<file path="config.mk">
export PLATFORM = asap7
export DESIGN_NAME = basic_merger_sync_flat
export DESIGN_NICKNAME = d
export VERILOG_FILES = /design/src/rtl/basic_merger_sync_if.sv /design/src/rtl/basic_merger_sync.sv /design/src/flat_wrapper.sv
export SDC_FILE = /design/constraint.sdc
export NUM_CORES = 1
export LEC_CHECK = 0
export BUFFER_PORTS_ARGS = -buffer_cell BUFx3_ASAP7_75t_R
export CAP_MARGIN = 10
export CELL_PAD_IN_SITES_DETAIL_PLACEMENT = 0
export CELL_PAD_IN_SITES_GLOBAL_PLACEMENT = 1
export CORE_UTILIZATION = 44
export CORNER = BC
export DETAILED_ROUTE_END_ITERATION = 8
export PLACE_DENSITY = 0.9
export SYNTH_ARGS = -nofsm -noshare
export SYNTH_HDL_FRONTEND = slang
export SYNTH_SLANG_ARGS = --single-unit
</file>
<file path="constraint.sdc">
# times in ps, capacitances in fF
create_clock -name clk -period 200 [get_ports clk]
set_input_delay 10 -clock clk [delete_from_list [all_inputs] [get_ports clk]]
set_output_delay 10 -clock clk [all_outputs]
set_load 3 [all_outputs]
</file>
<file path="src/rtl/basic_merger_sync_if.sv">
// Pulse-line bundle for basic_merger_sync.
// The master drives the two toggle-encoded input lines; the slave (the merger)
// drives the merged toggle line plus its status outputs.
// Handshake: none. Every transition on in1/in2/out is one pulse, and there is
// no valid/ready pair. The upstream side must space transitions on each input
// at least one clk period apart, or the extra transitions are lost.
// warm_state exposes the merger's warm-up state so checkers can observe it.
interface basic_merger_sync_if #(
   parameter int CNT_W = 4
);
   logic             in1;
   logic             in2;
   logic             out;
   logic [CNT_W-1:0] pending;
   logic             coincide;
   logic             overflow;
   logic [1:0]       warm_state;

   modport master (
      output in1,
      output in2,
      input  out,
      input  pending,
      input  coincide,
      input  overflow,
      input  warm_state
   );

   modport slave (
      input  in1,
      input  in2,
      output out,
      output pending,
      output coincide,
      output overflow,
      output warm_state
   );
endinterface

</file>
<file path="src/rtl/basic_merger_sync.sv">
// Clocked merger of two toggle-encoded pulse lines into one toggle-encoded line.
// Each input is synchronised and edge-detected. Detected pulses go into a
// saturating pending counter, which drains at up to one output toggle per clock.
// Coincident detections raise a one-cycle strobe. Any pulse dropped at
// saturation sets a sticky overflow flag.
module basic_merger_sync #(
   parameter int CNT_W            = 4,
   parameter bit MERGE_COINCIDENT = 1'b0
) (
   input logic                 clk,
   input logic                 rst_n,
   basic_merger_sync_if.slave  bus
);

   localparam int SW = CNT_W + 1;

   // Warm-up sequencer: two cycles after reset release before detection arms.
   typedef enum logic [1:0] {
      WARM_0 = 2'd0,
      WARM_1 = 2'd1,
      ARMED  = 2'd2
   } warm_e;

   // Bit 0 belongs to in1 and bit 1 belongs to in2 in all per-input vectors.
   logic [1:0]       sync1_q, sync1_d;
   logic [1:0]       sync2_q, sync2_d;
   logic [1:0]       hist_q, hist_d;
   warm_e            warm_q, warm_d;
   logic             out_q, out_d;
   logic [CNT_W-1:0] pending_q, pending_d;
   logic             coincide_q, coincide_d;
   logic             overflow_q, overflow_d;

   logic             armed;
   logic [1:0]       det;
   logic [SW-1:0]    arrivals;
   logic [SW-1:0]    total;
   logic [SW-1:0]    after_emit;
   logic             emit;

   // Next-state logic: synchronise, detect, queue, emit, saturate.
   always_comb begin
      warm_d = warm_q;
      case (warm_q)
         WARM_0:  warm_d = WARM_1;
         WARM_1:  warm_d = ARMED;
         default: warm_d = ARMED;
      endcase
      armed = (warm_q == ARMED);

      sync1_d = {bus.in2, bus.in1};
      sync2_d = sync1_q;
      // While unarmed, history follows the value that sync2 is about to take.
      // An input resting at 1 through reset therefore matches its history
      // once detection arms.
      hist_d  = armed ? sync2_q : sync1_q;
      det     = armed ? (sync2_q ^ hist_q) : 2'b00;

      if (MERGE_COINCIDENT) begin
         arrivals = SW'(det[0] | det[1]);
      end else begin
         arrivals = SW'(det[0]) + SW'(det[1]);
      end

      // The extra counter bit absorbs pending_max + 2 without wrapping.
      total      = {1'b0, pending_q} + arrivals;
      emit       = (total != '0);
      after_emit = total - SW'(emit);

      pending_d  = after_emit[CNT_W-1:0];
      overflow_d = overflow_q;
      if (after_emit > {1'b0, {CNT_W{1'b1}}}) begin
         pending_d  = {CNT_W{1'b1}};
         overflow_d = 1'b1;
      end

      out_d      = out_q ^ emit;
      coincide_d = det[0] & det[1];
   end

   // State registers; asynchronous reset discards any queued pulses.
   always_ff @(posedge clk or negedge rst_n) begin
      if (!rst_n) begin
         sync1_q    <= 2'b00;
         sync2_q    <= 2'b00;
         hist_q     <= 2'b00;
         warm_q     <= WARM_0;
         out_q      <= 1'b0;
         pending_q  <= '0;
         coincide_q <= 1'b0;
         overflow_q <= 1'b0;
      end else begin
         sync1_q    <= sync1_d;
         sync2_q    <= sync2_d;
         hist_q     <= hist_d;
         warm_q     <= warm_d;
         out_q      <= out_d;
         pending_q  <= pending_d;
         coincide_q <= coincide_d;
         overflow_q <= overflow_d;
      end
   end

   assign bus.out        = out_q;
   assign bus.pending    = pending_q;
   assign bus.coincide   = coincide_q;
   assign bus.overflow   = overflow_q;
   assign bus.warm_state = warm_q;

endmodule
</file>
<file path="src/flat_wrapper.sv">
// flat-port wrapper written by rule: the top's interface ports become plain ports
module basic_merger_sync_flat 
#(
   parameter int CNT_W            = 4,
   parameter bit MERGE_COINCIDENT = 1'b0
)
  (clk, rst_n, bus_in1, bus_in2, bus_out, bus_pending, bus_coincide, bus_overflow, bus_warm_state);
  basic_merger_sync_if #(.CNT_W(CNT_W)) bus_i ();
  input logic clk;
  input logic rst_n;
  input wire logic [$bits(bus_i.in1)-1:0] bus_in1;
  input wire logic [$bits(bus_i.in2)-1:0] bus_in2;
  output wire logic [$bits(bus_i.out)-1:0] bus_out;
  output wire logic [$bits(bus_i.pending)-1:0] bus_pending;
  output wire logic [$bits(bus_i.coincide)-1:0] bus_coincide;
  output wire logic [$bits(bus_i.overflow)-1:0] bus_overflow;
  output wire logic [$bits(bus_i.warm_state)-1:0] bus_warm_state;
  assign bus_i.in1 = bus_in1;
  assign bus_i.in2 = bus_in2;
  assign bus_out = bus_i.out;
  assign bus_pending = bus_i.pending;
  assign bus_coincide = bus_i.coincide;
  assign bus_overflow = bus_i.overflow;
  assign bus_warm_state = bus_i.warm_state;
  basic_merger_sync #(.CNT_W(CNT_W), .MERGE_COINCIDENT(MERGE_COINCIDENT)) u_core (.clk(clk), .rst_n(rst_n), .bus(bus_i));
endmodule
</file>
### Word level (Yosys, flattened, before mapping)

Cells that the tools add are included.
Widths: inputs -> output; s select.

| operators by class | value |
|---|---|
| equal/unequal tests | 1 |
| bitwise gates (word level) | 3 |
| reductions and logical operators | 2 |
| magnitude comparators | 1 |
| multiplexer cells | 4 |
| add/subtract/negate cells | 3 |

Operator list:

| cell | number |
|---|---|
| $mux 2 | 3 |
| $add 4x5->5 | 1 |
| $gt 5x4->1 const B | 1 |
| $reduce_bool 5->1 | 1 |
| $sub 5x1->5 | 1 |
| $mux 4 | 1 |
| $add 1x1->2 | 1 |
| $eq 2x2->1 const B | 1 |
| $logic_not 2->1 | 1 |
| $xor 2x2->2 | 1 |
| $and 1x1->1 | 1 |
| $xor 1x1->1 | 1 |

| storage, ports and cells | value |
|---|---|
| logic and storage cells | 22 |
| bits in registers | 15 |
| input port bits | 4 |
| output and inout port bits | 9 |

### Longest topological paths before layout

Gate-level depths: netlist of run 1.

| logic depth | value |
|---|---|
| depth after elaboration | 8 |
| mapped depth | 5 |
| depth with buffers taken out | 4 |

### Worst setup path before layout of run 1

Ideal clock, no wire load.

| timing | value |
|---|---|
| path type | flip-flop to flip-flop |
| start | register u_core.sync2_q[0] |
| end | register u_core.pending_q[1] (netlist: u_core.bus.pending[1]) |
| cell stages (with the launch flop) | 5 |
| period minus slack after synthesis | 167.6 ps |
| required time | 184.3 ps |
| setup time | 15.7 ps |
| slack | 32.4 ps |
| buffers on the path | 0 |
| arrival | 151.9 ps |
| path through | DFFASRHQNx1 > XNOR2x1 > OR5x1 > OA211x2 > OAI22x1 |

| on the way | value |
|---|---|
| cells in the longest elaborated chain, start to end | 8 |

Ends and longest elaborated chain:

| item | RTL line | source |
|---|---|---|
| from (decl) | basic_merger_sync.sv:26 | `logic [1:0] sync2_q, sync2_d;` |
| from (signal assigned) | basic_merger_sync.sv:94 | `sync2_q <= sync2_d;` |
| $xor 2x2->2 * | basic_merger_sync.sv:57 | `det = armed ? (sync2_q ^ hist_q) : 2'b00;` |
| $mux 2 * | basic_merger_sync.sv:57 |  |
| $add 1x1->2 * | basic_merger_sync.sv:62 | `arrivals = SW'(det[0]) + SW'(det[1]);` |
| $add 4x5->5 * | basic_merger_sync.sv:66 | `total = {1'b0, pending_q} + arrivals;` |
| $reduce_bool 5->1 | basic_merger_sync.sv:67 | `emit = (total != '0);` |
| $sub 5x1->5 * | basic_merger_sync.sv:68 | `after_emit = total - SW'(emit);` |
| $gt 5x4->1 | basic_merger_sync.sv:72 | `if (after_emit > {1'b0, {CNT_W{1'b1}}}) begin` |
| $mux 4 * | basic_merger_sync.sv:72 |  |
| named net u_core.pending_d[1] | basic_merger_sync.sv:30 | `logic [CNT_W-1:0] pending_q, pending_d;` |
| to (signal assigned) | basic_merger_sync.sv:98 | `pending_q <= pending_d;` |
| to (decl) | basic_merger_sync.sv:30 |  |

Mark *: on every way through the listed nets, which the timed path passes. The rest lies on a longest branch.
A chain may end at the register's enable or synchronous reset.

### Final worst setup path of run 1

Same ends and word-level chain as after synthesis.

==> results of run 1 <==
==> logic make-up after synthesis <==
family | Yosys count | synth area share
buffers and inverters | 16 | 0.07388
other | 1 | 0.003958
DFF | 15 | 0.5145
xor gates and xnor gates | 4 | 0.06201
adders and majority gates | 1 | 0.01187
and+or+nand+nor | 20 | 0.1675
AOI/OAI and AO/OA | 14 | 0.1662
==> final timing paths <==
| check | start | endpoint | slack, ps | cells past startpoint |
|---|---|---|---|---|
| max in group asynchronous | rst_n | u_core.hist_q[1] | 186 | 3 |
| min reg2reg | u_core.sync1_q[0] | u_core.sync2_q[0] | 36 | 1 |
| min in group clk | bus_in2 | u_core.sync1_q[1] | 9 | 4 |
| min | rst_n | u_core.bus.pending[1] | 2 | 3 |
| max reg2reg | u_core.sync2_q[0] | u_core.bus.pending[1] | 24 | 4 |
| max | u_core.sync2_q[0] | u_core.bus.pending[1] | 24 | 4 |
==> state kept, by name, indices dropped and copies added (netlist names) <==
name and count:
u_core.bus.pending 4, u_core.bus.overflow 1, u_core.sync1_q 2, u_core.bus.coincide 1, u_core.sync2_q 2, u_core.bus.warm_state 2
u_core.hist_q 2, u_core.bus.out 1
==> cells in the final DEF (no fill, tap or decap) <==
cell / instances
OR3x1: 3
OR2x2: 1
NOR2x1: 1
BUFx3: 14
AND3x1: 3
XNOR2x2: 1
NAND2x1: 7
XNOR2x1: 3
AND2x2: 1
AOI211x1: 1
OA33x2: 1
OAI22x1: 2
INVx2: 1
MAJx2: 1
OR4x2: 1
AOI22x1: 1
OA21x2: 2
BUFx12: 1
AO21x1: 1
OR3x2: 1
OA211x2: 1
DFFASRHQNx1: 15
OAI21x1: 2
TIEHIx1: 15
INVx1: 12
AOI21x1: 2
AOI221x1: 1
OR5x1: 2
BUFx2: 11
==> worst max-delay path: stages, from the launching register on <==
cell and delay [ps]:
DFFASRHQNx1 49, XNOR2x1 31, OR5x1 41, OA211x2 31, OAI22x1 11
==> through the flow <==
stage / worst slack [ps] / cell area, um^2 / utilization / hold slack (ps) / instances
after floorplan: 32.38 / 11.66 / - / -6.904 / 85
after global placement: 30.31 / 13.71 / 0.5676 / 10.22 / 132
after detailed placement: 28.10 / 13.71 / 0.5676 / 10.24 / 132
after CTS: 25.37 / 14.74 / 0.6105 / 2.384 / 144
after global routing: 20.46 / 14.74 / 0.6105 / 1.661 / 144
final: 24.20 / 14.74 / 0.6105 / 1.797 / 144
==> power breakdown <==
part	switching, mW	leakage (nW)	internal [mW]
sequential	0.0239	1.81	0.126
clock	0.0380	0.359	0.0539
combinational	0.0862	5.57	0.0878
total	0.148	7.74	0.268
==> cell type report <==
cell class                 instances  area, um^2  share of cell area
sequential                        15       5.686              0.3858
multi-input combinational         39       4.505              0.3056
timing repair buffer              22       1.808              0.1227
tap                               36       1.050             0.07122
tie                               15      0.6561             0.04451
inverter                          13      0.5832             0.03956
clock buffer                       4      0.4520             0.03066
==> metal layers <==
| layer | GRT usage | vias up | wire length (um) |
|---|---|---|---|
| M5 | 0.02326 | 0 | 5 |
| M1 | - | 290 | - |
| M4 | 0.02359 | 10 | 14 |
| M2 | 0.08942 | 418 | 61 |
| M7 | 0 | - | 0 |
| M6 | 0 | 0 | 0 |
| M3 | 0.1079 | 30 | 95 |
==> what timing repair did <==
action | CTS | global route
resized for setup | 0 | 0
hold buffers | 8 | 0
setup endpoints to repair | 0 | 0
hold endpoints to repair | 17 | 0
==> results.sh, run 1 <==
export IMPL_setup_viol=0
export IMPL_cts_buffer_depth=2
export IMPL_min_period_ps=175.8
export IMPL_globalplace_congestion=0.4729
export IMPL_rows=18
export IMPL_fp_dieW_um=7.011
export IMPL_grt_max_degree=16
export IMPL_cts_setup_buffers=0
export IMPL_synth_top_cells_by_area="DFFASRHQNx1 (51%), NAND2x1 (5.5%), INVx1 (4.7%)"
export IMPL_yosys_warnings=1
export IMPL_yosysMostFrequentCell="DFFASRHQNx1"
export IMPL_peakVddDrop_uv=8562
export IMPL_yosys_cell_types_count=28
export IMPL_max_freq_mhz=5688
export IMPL_path_class="reg -> reg"
export IMPL_start_util=0.4578
export IMPL_rsz0062_at_grt="no"
export IMPL_antenna_left=0
export IMPL_p_total_uw=416.1
export IMPL_leakage_nw=7.739
export IMPL_track_usage=0.04980
export IMPL_endpoint_kind="flop"
export IMPL_avgViaCountPerCell=5.194
export IMPL_arrival_ps=195
export IMPL_crit_required_ps=219
export IMPL_syn_to_final_growth_pct=33.37
export IMPL_maxSlewHeadroom=0.8097
export IMPL_wl_per_cell_um=1.229
export IMPL_yosys_top_cells_count="DFFASRHQNx1 (15), INVx1 (12), NAND2x1 (7)"
export IMPL_fill_cells=126
export IMPL_worstPathMaxFanout=7
export IMPL_critPathLaunchType="flop"
export IMPL_cts_sinks=15
export IMPL_io_buffers=12
export IMPL_die_area_um2=49.15
export IMPL_pwr_density_cell_nw_per_um2=28230
export IMPL_synth_seq_cells=15
export IMPL_cts_max_level=1
export IMPL_drcViolationCount=0
export IMPL_drt_iter0_drc=19
export IMPL_drive_gt1_frac=0.3426
export IMPL_postRouteWirelength_um=177
export IMPL_ios=13
export IMPL_dr_pass1_iters=2
export IMPL_insertedDiodeCount=0
export IMPL_grt_pass1_vias=751
export IMPL_clkTransAtPathRegs_ps=21
export IMPL_fin_tns_setup_ps=0
export IMPL_synth_ff_type="DFFASRHQNx1"
export IMPL_grt_pass1_wl_um=311
export IMPL_synthArstFlopShare=1.000
export IMPL_syn_area_per_cell_um2=0.1557
export IMPL_skew_ps=2.231
export IMPL_status="complete, no violations"
export IMPL_cts_buffers=3
export IMPL_tightest_slew_ps=60.88
export IMPL_synth_top_cell_area_share=0.5145
export IMPL_report_final_slew_viol_count=0
export IMPL_synth_largest_area_cell="DFFASRHQNx1"
export IMPL_seq_area_frac_synth=0.5145
export IMPL_fin_crit_sh=0.8790
export IMPL_hold_path_class="in -> async"
export IMPL_cts_tree="built"
export IMPL_coreArea_um2=24.14
export IMPL_finalHoldViolations=0
export IMPL_via_count=748
export IMPL_syn_inst=71
export IMPL_syn_area_um2=11.05
export IMPL_clk_insertion_delay_late_ps=32
export IMPL_dpl_hpwl_um=134.7
export IMPL_overflow=0
export IMPL_num_nets_final=113
export IMPL_cts_root_buf="BUFx2"
export IMPL_die_y_um=7.011
export IMPL_max_cap_violations=0
(Power assumes the default switching activity.)
==> inputs of run 2 (changes only) <==
- CORE_UTILIZATION: 44 -> 48
- PLACE_DENSITY: 0.9 -> 0.95
- RECOVER_POWER: not set -> 50
- clock period: 200 -> 210 ps (I/O delays scaled with it)
==> run 2 against run 1 <==
  * Critical path depth is the same
  * Count of clock-buffer cells in the layout did not move
  * Register-to-register slack gained 11 ps
  * Critical path type unchanged
  * Critical endpoint is now u_core.bus.pending[2]
==> results.sh, run 2 (same netlist as run 1, synthesis figures left out) <==
export IMPL_avgViaCountPerCell=5.340
export IMPL_place_area_um2=13.56
export IMPL_num_nets_final=112
export IMPL_path_class="reg -> reg"
export IMPL_antenna_left=0
export IMPL_arrival_ps=193
export IMPL_maxSlewHeadroom=0.8124
export IMPL_final_area_um2=14.39
export IMPL_cts_tree="built"
export IMPL_tightest_slew_ps=60.02
export IMPL_p_seq_frac=0.404
export IMPL_dp_cells=129
export IMPL_status="complete, no violations"
export IMPL_fp_dieW_um=6.798
export IMPL_critPathBufInv=0
export IMPL_grt_pass1_wl_um=283
export IMPL_final_util=0.6598
export IMPL_crit_family="compound AO/OA/AOI/OAI gates"
export IMPL_worstPathMaxFanout=7
export IMPL_p_sw_frac=0.3753
export IMPL_multi_input_area_um2=4.505
export IMPL_leakage_nw=7.423
export IMPL_cp_slowest_cell="DFFASRHQNx1"
export IMPL_combPwrFrac=0.435
export IMPL_ios=13
export IMPL_switchingPower_uw=135.4
export IMPL_crit_chain="XNOR2x1 > AOI211x1 > OR3x2 > AOI22x1"
export IMPL_dpl_hpwl_um=126.6
export IMPL_pwr_density_cell_nw_per_um2=25080
export IMPL_insertedDiodeCount=0
export IMPL_cts_buffer_depth=2
export IMPL_io_buffers=12
export IMPL_layout_common_cells="BUFx2 (15), DFFASRHQNx1 (15), TIEHIx1 (15), INVx1 (12), BUFx3 (10)"
export IMPL_final_cells=141
export IMPL_syn_to_final_growth_pct=30.21
export IMPL_track_usage=0.04930
export IMPL_skew_ps=2.002
export IMPL_m2_length_um=60
export IMPL_die_y_um=6.798
export IMPL_max_stage_delay_ps=49
export IMPL_max_freq_mhz=5716
export IMPL_holdWs_ps=4.702
export IMPL_clk_insertion_delay_late_ps=31
export IMPL_fin_tns_setup_ps=0
export IMPL_dr_pass1_iters=2
export IMPL_p_clk_frac=0.162
export IMPL_rsz0062_at_grt="no"
export IMPL_hold_path_class="in -> async"
export IMPL_coreArea_um2=21.81
export IMPL_rrSetupSlack_ps=35
export IMPL_die_area_um2=46.21
export IMPL_drcViolationCount=0
export IMPL_globalplace_congestion=0.4585
export IMPL_overflow=0
export IMPL_cts_sinks=15
export IMPL_endpoint_kind="flop"
export IMPL_peakVddDrop_uv=7928
export IMPL_cts_max_level=1
export IMPL_route_m4_wl_um=16
export IMPL_largest_reg_flops=4
export IMPL_r2r_end="u_core.bus.pending[2]"
export IMPL_min_period_ps=175.0
export IMPL_p_int_uw=225.4
export IMPL_seqCellArea_um2=5.686
export IMPL_max_cap_violations=0
export IMPL_wl_m3_um=80
export IMPL_rr_startpoint="u_core.sync2_q[1]"
export IMPL_via_count=753
export IMPL_cts_setup_buffers=0
export IMPL_cts_root_buf="BUFx2"
export IMPL_rr_worst_depth=4
export IMPL_fill_cells=128
export IMPL_crit_required_ps=228
export IMPL_start_util=0.5067
export IMPL_drt_iter0_drc=14
export IMPL_postRouteWirelength_um=163
export IMPL_report_final_slew_viol_count=0
export IMPL_fin_crit_sh=0.8331
export IMPL_grt_max_degree=16
export IMPL_critPathLaunchType="flop"
export IMPL_clkTransAtPathRegs_ps=19
export IMPL_grt_pass1_vias=699
export IMPL_setup_viol=0
export IMPL_wl_per_cell_um=1.156
export IMPL_rows=17
export IMPL_finalHoldViolations=0
export IMPL_drive_gt1_frac=0.3364
export IMPL_cts_resized=0
export IMPL_cts_buffers=3
[run 2: final cells by class]
type / count / area share
Sequential cell: 15 / 0.3951
Inverter: 13 / 0.04053
Tie cell: 15 / 0.04559
Multi-Input combinational cell: 39 / 0.3131
Tap cell: 34 / 0.06890
Clock buffer: 4 / 0.02026
Timing Repair Buffer: 21 / 0.1165
[run 2: worst reg2reg max path, stage delays in order (launching register included)]
cell         delay [ps]
DFFASRHQNx1          49
XNOR2x1              27
AOI211x1             41
OR3x2                33
AOI22x1              11
[run 2: metal layers]
metal,part of all wire,GRT usage
M2,0.37,0.1028
M3,0.49,0.09527
M4,0.098,0.02383
M5,0.031,0.02146
M6,0,0
M7,0,0
[run 2: stage by stage]
stage | total power, mW | setup slack (ps)
floorplan | 0.2677 | 42.38
global placement | 0.3029 | 40.18
detailed placement | 0.3033 | 38.06
CTS | 0.3638 | 35.88
global route | 0.3722 | 29.11
finish | 0.3609 | 35.05
[run 2: worst max-delay path by stage]
stage	startpoint	to	slack, ps	depth (start not counted)
4_1_cts	u_core.sync2_q[1]	u_core.bus.pending[2]	36	4
3_3_place_gp	u_core.sync2_q[0]	u_core.bus.pending[1]	40	4
2_1_floorplan	u_core.sync2_q[0]	u_core.bus.pending[1]	42	4
6_report	u_core.sync2_q[1]	u_core.bus.pending[2]	35	4
5_1_grt	u_core.sync2_q[1]	u_core.bus.pending[2]	29	4
3_5_place_dp	u_core.sync2_q[1]	u_core.bus.pending[1]	38	4
[run 2: power groups by stage]
| stage | clock network (mW) | logic, mW | registers, mW |
|---|---|---|---|
| 2_1_floorplan | 0 | 0.127 | 0.140 |
| 3_5_place_dp | 0 | 0.154 | 0.149 |
| 5_1_grt | 0.0618 | 0.163 | 0.147 |
| 3_3_place_gp | 0 | 0.154 | 0.149 |
| 4_1_cts | 0.0599 | 0.158 | 0.146 |
| 6_report | 0.0583 | 0.157 | 0.146 |
[run 2: what timing repair did]
item / in CTS / in global routing
hold buffers: 8 / 0
setup endpoints to repair: 0 / 0
hold endpoints to repair: 17 / 0
==> inputs of run 3 (changes only) <==
- ABC_AREA: not set -> 1
- CORE_UTILIZATION: 48 -> 41
- PLACE_DENSITY: 0.95 -> 0.87
- clock period: 210 -> 150 ps (I/O delays scaled with it)
==> run 3 against run 2 <==
  * The flow now finishes with violations (setup timing)
  * Sequential share of layout area fell by 5.7 points
  * Register-to-register slack got worse by 88 ps
  * Die area is 18% higher
  * Via count down 1.9%
  * Clock skew grew 0.78 ps
  * Combinational power rose to 2.8 times the previous value
  * First-iteration DRC count is 86% higher
  * Worst setup slack worse by 88 ps
  * Critical path depth increased by 5
  * Area after synthesis rose by 7.6%
  * Count of clock-buffer cells in the layout is the same
  * Largest cell class unchanged
==> results.sh, run 3 <==
export IMPL_status="finished with violations"
export IMPL_violations="setup timing"
export IMPL_finalHoldViolations=0
export IMPL_peakVddDrop_uv=18300
export IMPL_path_class="reg -> reg"
export IMPL_dr_pass1_iters=2
export IMPL_antenna_left=0
export IMPL_tightest_slew_ps=48.11
export IMPL_num_nets_final=130
export IMPL_worstPathMaxFanout=3
export IMPL_crit_required_ps=169
export IMPL_fin_crit_sh=1.353
export IMPL_yosys_top_cells_count="DFFASRHQNx1 (15), INVx1 (11), NAND2x1 (5), OAI21x1 (5)"
export IMPL_coreArea_um2=27.43
export IMPL_syn_area_um2=11.90
export IMPL_arrival_ps=222
export IMPL_grt_max_degree=16
export IMPL_synth_top_cells_by_area="DFFASRHQNx1 (48%), NAND3x1 (5.4%), XOR2x2 (5.4%)"
export IMPL_overflow=0
export IMPL_start_util=0.4338
export IMPL_synth_top_cell_area_share=0.4779
export IMPL_mostFrequentLayoutCell="BUFx3"
export IMPL_grt_pass1_vias=737
export IMPL_avgViaCountPerCell=4.534
export IMPL_fp_dieW_um=7.386
export IMPL_yosys_cell_types_count=23
export IMPL_grt_pass1_wl_um=288
export IMPL_critPathLaunchType="flop"
export IMPL_synth_largest_area_cell="DFFASRHQNx1"
export IMPL_yosys_warnings=1
export IMPL_maxSlewHeadroom=0.8497
export IMPL_setup_viol=6
export IMPL_layout_setup_ws_ps=-52.90
export IMPL_leakage_nw=9.040
export IMPL_crit_end="u_core.bus.pending[1]"
export IMPL_drt_iter0_drc=26
export IMPL_min_period_ps=202.9
export IMPL_largest_reg_flops=4
export IMPL_seq_area_frac_synth=0.4779
export IMPL_insertedDiodeCount=0
export IMPL_drive_gt1_frac=0.4640
export IMPL_syn_area_per_cell_um2=0.1608
export IMPL_die_area_um2=54.55
export IMPL_track_usage=0.04251
export IMPL_syn_to_final_growth_pct=41.30
export IMPL_dp_slack_ps=-54.93
export IMPL_io_buffers=12
export IMPL_synth_ff_type="DFFASRHQNx1"
export IMPL_max_stage_delay_ps=51
export IMPL_p_total_uw=780.9
export IMPL_layout_common_cells="BUFx3 (23), DFFASRHQNx1 (15), TIEHIx1 (15), BUFx2 (14), INVx1 (11)"
export IMPL_cts_sinks=15
export IMPL_clkTransAtPathRegs_ps=21
export IMPL_via_count=739
export IMPL_crit_cells=9
export IMPL_drcViolationCount=0
export IMPL_cts_buffers=3
export IMPL_dpl_hpwl_um=132.6
export IMPL_hold_path_class="in -> reg"
export IMPL_endpoint_kind="flop"
export IMPL_rr_startpoint="u_core.sync2_q[0]"
export IMPL_synth_seq_cells=15
export IMPL_cts_tree="built"
export IMPL_rows=19
export IMPL_r2r_end="u_core.bus.pending[1]"
export IMPL_cts_max_level=1
export IMPL_postRouteWirelength_um=161
export IMPL_critPathBufInv=2
export IMPL_clk_insertion_delay_late_ps=32
export IMPL_yosysMostFrequentCell="DFFASRHQNx1"
export IMPL_max_cap_violations=0
export IMPL_report_final_slew_viol_count=0
export IMPL_crit_family="simple AND/OR/NAND/NOR gates"
export IMPL_rr_worst_depth=9
export IMPL_cp_slowest_cell="DFFASRHQNx1"
export IMPL_crit_chain="XOR2x2 > AND3x2 > INVx4 > OAI21x1 > AOI21x1 > NAND2x2 > NAND2x1 > BUFx3 > NAND3x1"
export IMPL_syn_inst=74
export IMPL_cts_buffer_depth=2
export IMPL_globalplace_congestion=0.4658
export IMPL_skew_ps=2.781
export IMPL_cts_root_buf="BUFx2"
export IMPL_pwr_density_cell_nw_per_um2=46450
export IMPL_cp_startpoint="u_core.sync2_q[0]"
export IMPL_ios=13
export IMPL_die_y_um=7.386
export IMPL_max_freq_mhz=4929
export IMPL_rrSetupSlack_ps=-53
export IMPL_synthArstFlopShare=1.000
export IMPL_wl_per_cell_um=0.9877
export IMPL_rsz0062_at_grt="yes"
[run 3: cell types whose count changed after synthesis, sizes merged, moves of 3 or more]
cell   previous run  this run
INV              13        16
NAND3             0         5
NOR2              1         6
OAI21             2         5
OR3               4         0
XOR2              0         5
[run 3: worst register-to-register path: cells and delay by family (launching register included)]
family / cells / stage delay (ps)
buf+inv: 2 / 24
flops: 1 / 51
xor+xnor: 1 / 32
simple gates: 4 / 66
compound gates: 2 / 18
[run 3: kinds of logic (layout without fill, tap and decap cells)]
family          Yosys count  after routing  share of synthesized area
simple gates             22             22                     0.2292
compound gates           12             12                     0.1103
flops                    15             15                     0.4779
xor+xnor                  7              7                    0.09559
buf+inv                  17             54                    0.08333
other cells               1             15                   0.003676
[run 3: power by group]
group          internal [mW]  total (mW)  switching [mW]
combinational          0.208       0.445           0.236
clock                 0.0718       0.122          0.0498
sequential             0.183       0.214          0.0313
[run 3: how the worst min path moves through the flow]
| stage | startpoint | to | depth (start not counted) |
|---|---|---|---|
| after floorplan | rst_n | u_core.bus.coincide | 0 |
| after global placement | bus_in1 | u_core.sync1_q[0] | 1 |
| after detailed placement | bus_in2 | u_core.sync1_q[1] | 1 |
| after CTS | bus_in2 | u_core.sync1_q[1] | 4 |
| after global routing | bus_in2 | u_core.sync1_q[1] | 4 |
| final | bus_in2 | u_core.sync1_q[1] | 4 |
[run 3: cell type report]
class / instances / area (um^2)
clock buffer: 4 / 0.4520
fill: 141 / 10.61
inverter: 16 / 0.8456
multi-input combinational: 41 / 5.249
sequential: 15 / 5.686
tap: 38 / 1.108
tie: 15 / 0.6561
timing repair buffer: 34 / 2.814
[run 3: timing repair]
item | in CTS | in global routing
pin swaps | 6 | 3
hold endpoints to repair | 17 | 0
resized for setup | 2 | 0
setup endpoints to repair | 6 | 6
setup buffers | 1 | 1
hold buffers | 9 | 0
[run 3: metrics by stage]
step	hold WS [ps]	cells	TNS [ps]	util	area, um^2
2_1_floorplan	-9.404	88	-307.4	-	12.51
3_3_place_gp	7.675	148	-295.2	0.5646	15.48
3_5_place_dp	7.755	148	-313.1	0.5646	15.48
4_1_cts	5.592	162	-296.0	0.6108	16.75
5_1_grt	5.447	163	-342.6	0.6130	16.81
6_report	7.065	163	-298.8	0.6130	16.81
[run 3: routing by layer]
metal	routed length, um	track usage	up-vias
M1	-	-	306
M2	59	0.08747	394
M3	81	0.08273	28
M4	14	0.02155	11
M5	5	0.01794	0
M6	0	0	0
M7	0	0	-
